--- src/rtl/sample_in_ball_engine.sv ---
// sample_in_ball_engine
//
// Streaming SampleInBall core for ML-DSA. It takes the SHAKE256 squeeze
// output of H as a byte stream and builds the challenge polynomial c in a
// local array of 2-bit trits using Fisher-Yates. It then streams all N
// coefficients out, tagged with their index.
//
// Ports
//   clk, rst_n          : clock, synchronous active-low reset
//   start, ml_dsa_level : run request (sampled in IDLE only) and level select
//                         00/01/10 = ML-DSA-44/65/87, 11 = illegal
//   byte_in, byte_valid : squeeze byte stream
//   byte_ready          : byte stream ready (SIGNS and SAMPLE only)
//   out_coeff, out_idx  : encoded coefficient and its index
//   out_valid/out_ready : coefficient stream handshake
//   busy                : engine not idle
//   done, err           : one-cycle completion pulse; err marks an illegal level
module sample_in_ball_engine #(
  parameter int N          = 256,
  parameter int COEFF_W    = 24,
  parameter int Q          = 8380417,
  parameter bit SIGNED_OUT = 1'b0,
  parameter int TAU44      = 39,
  parameter int TAU65      = 49,
  parameter int TAU87      = 60
) (
  input  logic               clk,
  input  logic               rst_n,
  input  logic               start,
  input  logic [1:0]         ml_dsa_level,
  input  logic [7:0]         byte_in,
  input  logic               byte_valid,
  output logic               byte_ready,
  output logic [COEFF_W-1:0] out_coeff,
  output logic [7:0]         out_idx,
  output logic               out_valid,
  input  logic               out_ready,
  output logic               busy,
  output logic               done,
  output logic               err
);

  localparam int IDX_W = $clog2(N);

  localparam logic [IDX_W-1:0] LAST_IDX = IDX_W'(N - 1);

  // Trit encoding of the coefficient array.
  localparam logic [1:0] C_ZERO = 2'b00;
  localparam logic [1:0] C_POS  = 2'b01;
  localparam logic [1:0] C_NEG  = 2'b11;

  localparam logic [COEFF_W-1:0] NEG_ENC =
    SIGNED_OUT ? {COEFF_W{1'b1}} : COEFF_W'(Q - 1);

  typedef enum logic [2:0] {
    S_IDLE,
    S_ERR,
    S_SIGNS,
    S_SAMPLE,
    S_OUT,
    S_FIN
  } state_e;

  state_e           state_q, state_d;
  logic [IDX_W-1:0] i_q, i_d;          // byte index in SIGNS, Fisher-Yates i in SAMPLE
  logic [IDX_W-1:0] out_cnt_q, out_cnt_d;
  logic [63:0]      sign_q, sign_d;
  logic [6:0]       tau_q, tau_d;
  logic             done_q, done_d;
  logic             err_q, err_d;
  logic [1:0]       c_q [N];
  logic [1:0]       c_d [N];

  logic [6:0]       tau_sel;
  logic             level_ok;
  logic [IDX_W-1:0] start_idx;
  logic [IDX_W-1:0] j_idx;
  logic             j_ok;
  logic [1:0]       cur_c;

  // Level decode for the start request.
  always_comb begin
    tau_sel  = 7'(TAU44);
    level_ok = 1'b1;
    case (ml_dsa_level)
      2'b00:   tau_sel = 7'(TAU44);
      2'b01:   tau_sel = 7'(TAU65);
      2'b10:   tau_sel = 7'(TAU87);
      default: level_ok = 1'b0;
    endcase
  end

  // First Fisher-Yates position N - tau. Modular arithmetic keeps this
  // correct when N - tau needs all IDX_W bits (e.g. N = 256).
  assign start_idx = LAST_IDX + IDX_W'(1) - IDX_W'(tau_q);

  // A sample byte j is usable only when j <= i. Bytes >= N fail this
  // test automatically, because i never exceeds N-1.
  assign j_idx = byte_in[IDX_W-1:0];
  assign j_ok  = (byte_in <= 8'(i_q));

  // NOTE: every variable written here gets its default first, so no path
  // can leave one unassigned and infer a latch.
  always_comb begin
    state_d   = state_q;
    i_d       = i_q;
    out_cnt_d = out_cnt_q;
    sign_d    = sign_q;
    tau_d     = tau_q;
    c_d       = c_q;
    // done/err are registered, so the pulse lands one cycle after ERR/FIN.
    done_d    = (state_q == S_ERR) || (state_q == S_FIN);
    err_d     = (state_q == S_ERR);

    case (state_q)
      S_IDLE: begin
        if (start) begin
          if (level_ok) begin
            state_d   = S_SIGNS;
            tau_d     = tau_sel;
            i_d       = '0;
            out_cnt_d = '0;
            sign_d    = '0;
            c_d       = '{default: C_ZERO};
          end else begin
            state_d = S_ERR;
          end
        end
      end

      S_ERR: state_d = S_IDLE;

      S_SIGNS: begin
        if (byte_valid) begin
          // Little-endian: byte k fills sign[8k+7:8k].
          sign_d[{i_q[2:0], 3'b000} +: 8] = byte_in;
          if (i_q[2:0] == 3'd7) begin
            i_d     = start_idx;
            state_d = S_SAMPLE;
          end else begin
            i_d = i_q + IDX_W'(1);
          end
        end
      end

      S_SAMPLE: begin
        if (byte_valid && j_ok) begin
          // The c[j] write comes second, so it wins when j == i.
          c_d[i_q]   = c_q[j_idx];
          c_d[j_idx] = sign_q[0] ? C_NEG : C_POS;
          sign_d     = {1'b0, sign_q[63:1]};
          i_d        = i_q + IDX_W'(1);
          if (i_q == LAST_IDX) begin
            state_d = S_OUT;
          end
        end
      end

      S_OUT: begin
        if (out_ready) begin
          out_cnt_d = out_cnt_q + IDX_W'(1);
          if (out_cnt_q == LAST_IDX) begin
            state_d = S_FIN;
          end
        end
      end

      S_FIN: state_d = S_IDLE;

      default: state_d = S_IDLE;
    endcase
  end

  // NOTE: sequential state uses non-blocking assignments only, so every
  // flop samples the values from before the edge.
  always_ff @(posedge clk) begin
    if (!rst_n) begin
      state_q   <= S_IDLE;
      i_q       <= '0;
      out_cnt_q <= '0;
      sign_q    <= '0;
      tau_q     <= '0;
      done_q    <= 1'b0;
      err_q     <= 1'b0;
    end else begin
      state_q   <= state_d;
      i_q       <= i_d;
      out_cnt_q <= out_cnt_d;
      sign_q    <= sign_d;
      tau_q     <= tau_d;
      done_q    <= done_d;
      err_q     <= err_d;
    end
  end

  // NOTE: the coefficient array has no reset. Every accepted start clears it,
  // and it is only read in OUT. It only holds while reset is applied, so an
  // aborted run cannot write to it on the reset edge.
  always_ff @(posedge clk) begin
    if (rst_n) begin
      c_q <= c_d;
    end
  end

  // Outputs decode from registered state only. Nothing here depends
  // combinationally on out_ready.
  assign byte_ready = (state_q == S_SIGNS) || (state_q == S_SAMPLE);
  assign out_valid  = (state_q == S_OUT);
  assign busy       = (state_q != S_IDLE);
  assign done       = done_q;
  assign err        = err_q;
  assign out_idx    = out_valid ? 8'(out_cnt_q) : 8'd0;
  assign cur_c      = c_q[out_cnt_q];

  always_comb begin
    out_coeff = '0;
    if (out_valid) begin
      case (cur_c)
        C_POS:   out_coeff = COEFF_W'(1);
        C_NEG:   out_coeff = NEG_ENC;
        default: out_coeff = '0;
      endcase
    end
  end

endmodule

--- config.mk ---
export PLATFORM = asap7
export DESIGN_NAME = sample_in_ball_engine
export DESIGN_NICKNAME = d
export VERILOG_FILES = /design/src/rtl/sample_in_ball_engine.sv
export SDC_FILE = /design/constraint.sdc
export NUM_CORES = 2
export LEC_CHECK = 0
export BUFFER_PORTS_ARGS = -buffer_cell BUFx2_ASAP7_75t_R
export CAP_MARGIN = 20
export CORE_MARGIN = 1
export CORE_UTILIZATION = 35
export CORNER = BC
export CTS_BUF_LIST = BUFx4_ASAP7_75t_R
export DETAILED_ROUTE_END_ITERATION = 12
export MAX_ROUTING_LAYER = M5
export PLACE_DENSITY_LB_ADDON = 0.12
export RECOVER_POWER = 25
export SKIP_LAST_GASP = 1
export SLEW_MARGIN = 30
export SYNTH_ARGS = -nofsm -noshare
export SYNTH_HDL_FRONTEND = slang
export SYNTH_SLANG_ARGS = --single-unit
--- constraint.sdc ---
# times in ps, capacitances in fF
create_clock -name clk -period 580 [get_ports clk]
set_input_delay 116 -clock clk [delete_from_list [all_inputs] [get_ports clk]]
set_output_delay 116 -clock clk [all_outputs]
set_load 2 [all_outputs]
==> impl_metrics.py <==
metrics = {
    "run_status": {
        "outcome": "finished with violations",
        "violated_checks": "capacitance limit, slew limit, setup timing",
    },
    "die": {
        "floorplan.die.height_um": 48.2,
        "num_rows": 170,
        "die_area_um2": 2320,
        "core_area_um2": 2120,
        "ioPinCount": 52,
        "initial_core_util_pct": 35.2,
        "die_x_um": 48.2,
    },
    "synthesis": {
        "yosysWarnings": 1,
        "post_synth.cell_area_avg_um2": 0.112,
        "synth_sequential_area_ratio_pct": 23.5,
        "synth_compound_area_share_pct": 38.4,
        "synthXorXnorAreaFrac_pct": 0.172,
        "synth.lib_cells_used.distinct": 41,
        "synthSimpleGateAreaFrac_pct": 26.7,
        "synthAdderAreaFrac_pct": 0.0176,
        "synth_comb_area_leader": "compound AO/OA/AOI/OAI gates",
        "ys_async_sr_fraction_pct": 0,
        "synthFlopType": "DFFHQNx1_ASAP7_75t_R",
        "synth_seq_cells": 603,
        "synthesis.area_um2": 747,
        "postSynthCellCount": 6680,
    },
    "finish": {
        "syn_to_final_growth_pct": 2.15,
        "diodes": 0,
        "leading_cell_types_in_the_layout_fill_and_taps_excluded": "1172 x NAND2x1_ASAP7_75t_R, 801 x AO21x1_ASAP7_75t_R, 761 x OA211x2_ASAP7_75t_R",
        "final_net_count": 6431,
        "finish.cell_count_without_fillers": 6935,
        "final_core_utilization_pct": 36.0,
        "final_layout_size_suffix_gt1_share_pct": 31.1,
        "layout.cell_area.non_filler_um2": 763,
        "layout_commonest_cell": "NAND2x1_ASAP7_75t_R",
    },
    "clocking": {
        "cts_num_sinks": 603,
        "clkLatencyLatePin_ps": 102,
        "clock-root-buffer": "BUFx4_ASAP7_75t_R",
        "clk_path_buf_depth": 3,
        "htree_levels": 3,
        "ctsHoldBuffers": 0,
        "path_clk_slew_ps": 14,
        "cts_tree": "done",
        "numCtsBuffers": 120,
    },
    "routing": {
        "ant_nets": 0,
        "firstDrtPassIters": 6,
        "drt-vias-per-instance": 9.65,
        "routedWlPerCell_um": 4.23,
        "detail_route.drc_violations": 0,
        "postRouteWirelength_um": 29400,
        "detailroute.via_count": 66900,
        "first_iter_violations": 1977,
    },
    "placement": {
        "place_worst_setup_slack_ps": 78.5,
        "dp.final_hpwl_um": 17500,
        "placed_cells": 6665,
        "gp_routability_congestion": 0.670,
        "buffer_ports.inserted": 38,
        "placed_cell_area_um2": 734,
    },
    "global_route": {
        "grt_pass1_wl_um": 38900,
        "grt_max_degree": 138,
        "grt_pass1_vias": 54800,
        "global_route.usage.total_pct": 18.5,
        "remaining_global_route_overflow": 0,
    },
    "worst_setup_path": {
        "critPathCaptureType": "output port",
        "crit_fanout": 41,
        "cp_data_required_time_ps": 464,
        "worst_setup_path_start_kind": "flip-flop",
        "timing.rr.end": "state_q[0]",
        "r2r_slack_ps": 107,
        "timing.critical_path.arrival_ps": 474,
        "rr_worst_depth": 10,
        "rr_startpoint": "state_q[0]",
        "path_class": "flip-flop to output port",
    },
    "power_and_ir_drop": {
        "totalPowerFinal_mw": 8.47,
        "power.leakage_nw": 496,
        "power_density_nw_per_um2": 11100,
        "irDropWorstVdd_mv": 4.68,
    },
    "sta": {
        "final.hold.worst_slack_ps": 38.3,
        "grt_setup_unrepaired": "yes",
        "timing_worst_slew_pin_value_ps": 380,
        "setup_violations": 11,
        "timing.final.hold_violations": 0,
        "worst_case_headroom_to_the_max_slew_limit_pct": -18.8,
        "fmax_mhz": 1690,
        "clock_skew_ps": 11.1,
        "layout_worst_path_cycle_share_pct": 102,
        "fin_crit_ps": 590,
        "fin_setup_tns_ps": -73.5,
        "setup_ws_ps": -10.1,
        "timing.final.max_slew_violations": 138,
    },
    "hold_path": {
        "worst_hold_path.num_cells": 3,
        "worst_hold_path_type": "input port to flip-flop",
        "holdCritStartpoint": "ml_dsa_level[1]",
        "holdPathEnd": "tau_q[1]",
    },
    "flow_run": {
        "timing.max_cap.violations": 1,
    },
}
[registers in the layout (all words and copies together) (netlist names)]
name	count
out_cnt_q	8
tau_q	6
i_q	8
err	1
sign_q	64
done	1
c_q	512
state_q	3
[worst max-delay path: stages (launching register included)]
cell	delay (ps)
DFFHQNx3_ASAP7_75t_R	59
INVx5_ASAP7_75t_R	14
BUFx6f_ASAP7_75t_R	21
OA211x2_ASAP7_75t_R	58
OR3x1_ASAP7_75t_R	24
AND3x1_ASAP7_75t_R	19
OR3x1_ASAP7_75t_R	22
AND3x1_ASAP7_75t_R	12
OR4x1_ASAP7_75t_R	25
OA211x2_ASAP7_75t_R	35
AND2x4_ASAP7_75t_R	21
BUFx2_ASAP7_75t_R	18
[how the worst max path moves through the flow]
stage | from | to | slack [ps] | cells past startpoint
detailed placement | byte_in[1] | c_q[500] | 78 | 10
floorplan | out_cnt_q[0] | out_coeff[14] | 157 | 12
finish | out_cnt_q[1] | out_coeff[19] | -10 | 11
global route | out_cnt_q[1] | out_coeff[20] | -19 | 11
global placement | byte_in[1] | c_q[353] | 78 | 12
CTS | out_cnt_q[1] | out_coeff[20] | 0.3 | 11
[cell families (layout without fill, tap and decap cells)]
group,after synthesis,in the layout
other,1,13
DFF,603,603
AOI/OAI and AO/OA,2440,2440
adders and majority gates,1,1
buffers and inverters,1386,1202
xor gates and xnor gates,8,8
and+or+nand+nor,2241,2242
[routing by layer]
layer / vias up / part of all wire, % / wire [um] / track usage [%]
M5: 0 / 2.4 / 696 / 2.36
M1: 23100 / - / - / -
M4: 479 / 11 / 3200 / 3.96
M7: - / 0 / 0 / -
M2: 38300 / 39 / 11500 / 34.1
M3: 5029 / 48 / 14000 / 28.7
M6: 0 / 0 / 0 / -
[report_power, final]
part	total, mW	internal (mW)	leakage [nW]	switching, mW
Sequential	2.95	2.37	97.5	0.575
Combinational	4.07	1.86	384	2.21
Clock	1.46	0.748	15.0	0.711
[synthesized netlist by cell type, drive strengths merged, types with 2 or more instances]
library cell  count  area share (%)
OR2              46            0.54
AO32             24            0.37
OR4              23            0.31
AOI221          251             6.9
XNOR2             6            0.13
BUF             705             7.1
NAND3            39            0.84
OA21            273             3.7
AO21            801             9.4
AOI22            10            0.20
DFFHQN          603              24
OAI22            12            0.23
AND2            276             3.2
AO33              7            0.14
OA211           761              12
AO222            62             1.5
AO31              2           0.062
XOR2              2           0.043
NOR3              2           0.043
INV             681             4.0
OR5               3           0.047
AOI21           120             1.9
AO22              6            0.11
OA33             51             1.0
AO221            43            0.84
OAI21            13            0.20
NAND2          1172              14
AND3            271             3.2
NOR2             97             1.1
OR3             306             3.6
AND4              6           0.082
[cell type report]
| cell class | count | area, um^2 |
|---|---|---|
| clock buffers | 179 | 18.3 |
| clock inverters | 36 | 2.26 |
| fillers | 10500 | 1360 |
| inverters | 681 | 29.9 |
| multi-input cells | 4691 | 489 |
| flip-flops and latches | 603 | 176 |
| well taps | 426 | 12.4 |
| tie cells | 13 | 0.569 |
| repair buffers | 306 | 35.1 |
[timing repair]
item                                    in CTS  in global routing
endpoints found under the setup margin      11                 11
resized for setup                            8                 74
setup buffers                                6                 30
gates cloned                                 0                 19
pin swaps                                    4                 18
endpoints found under the hold margin        0                  0
(Power assumes the default switching activity.)
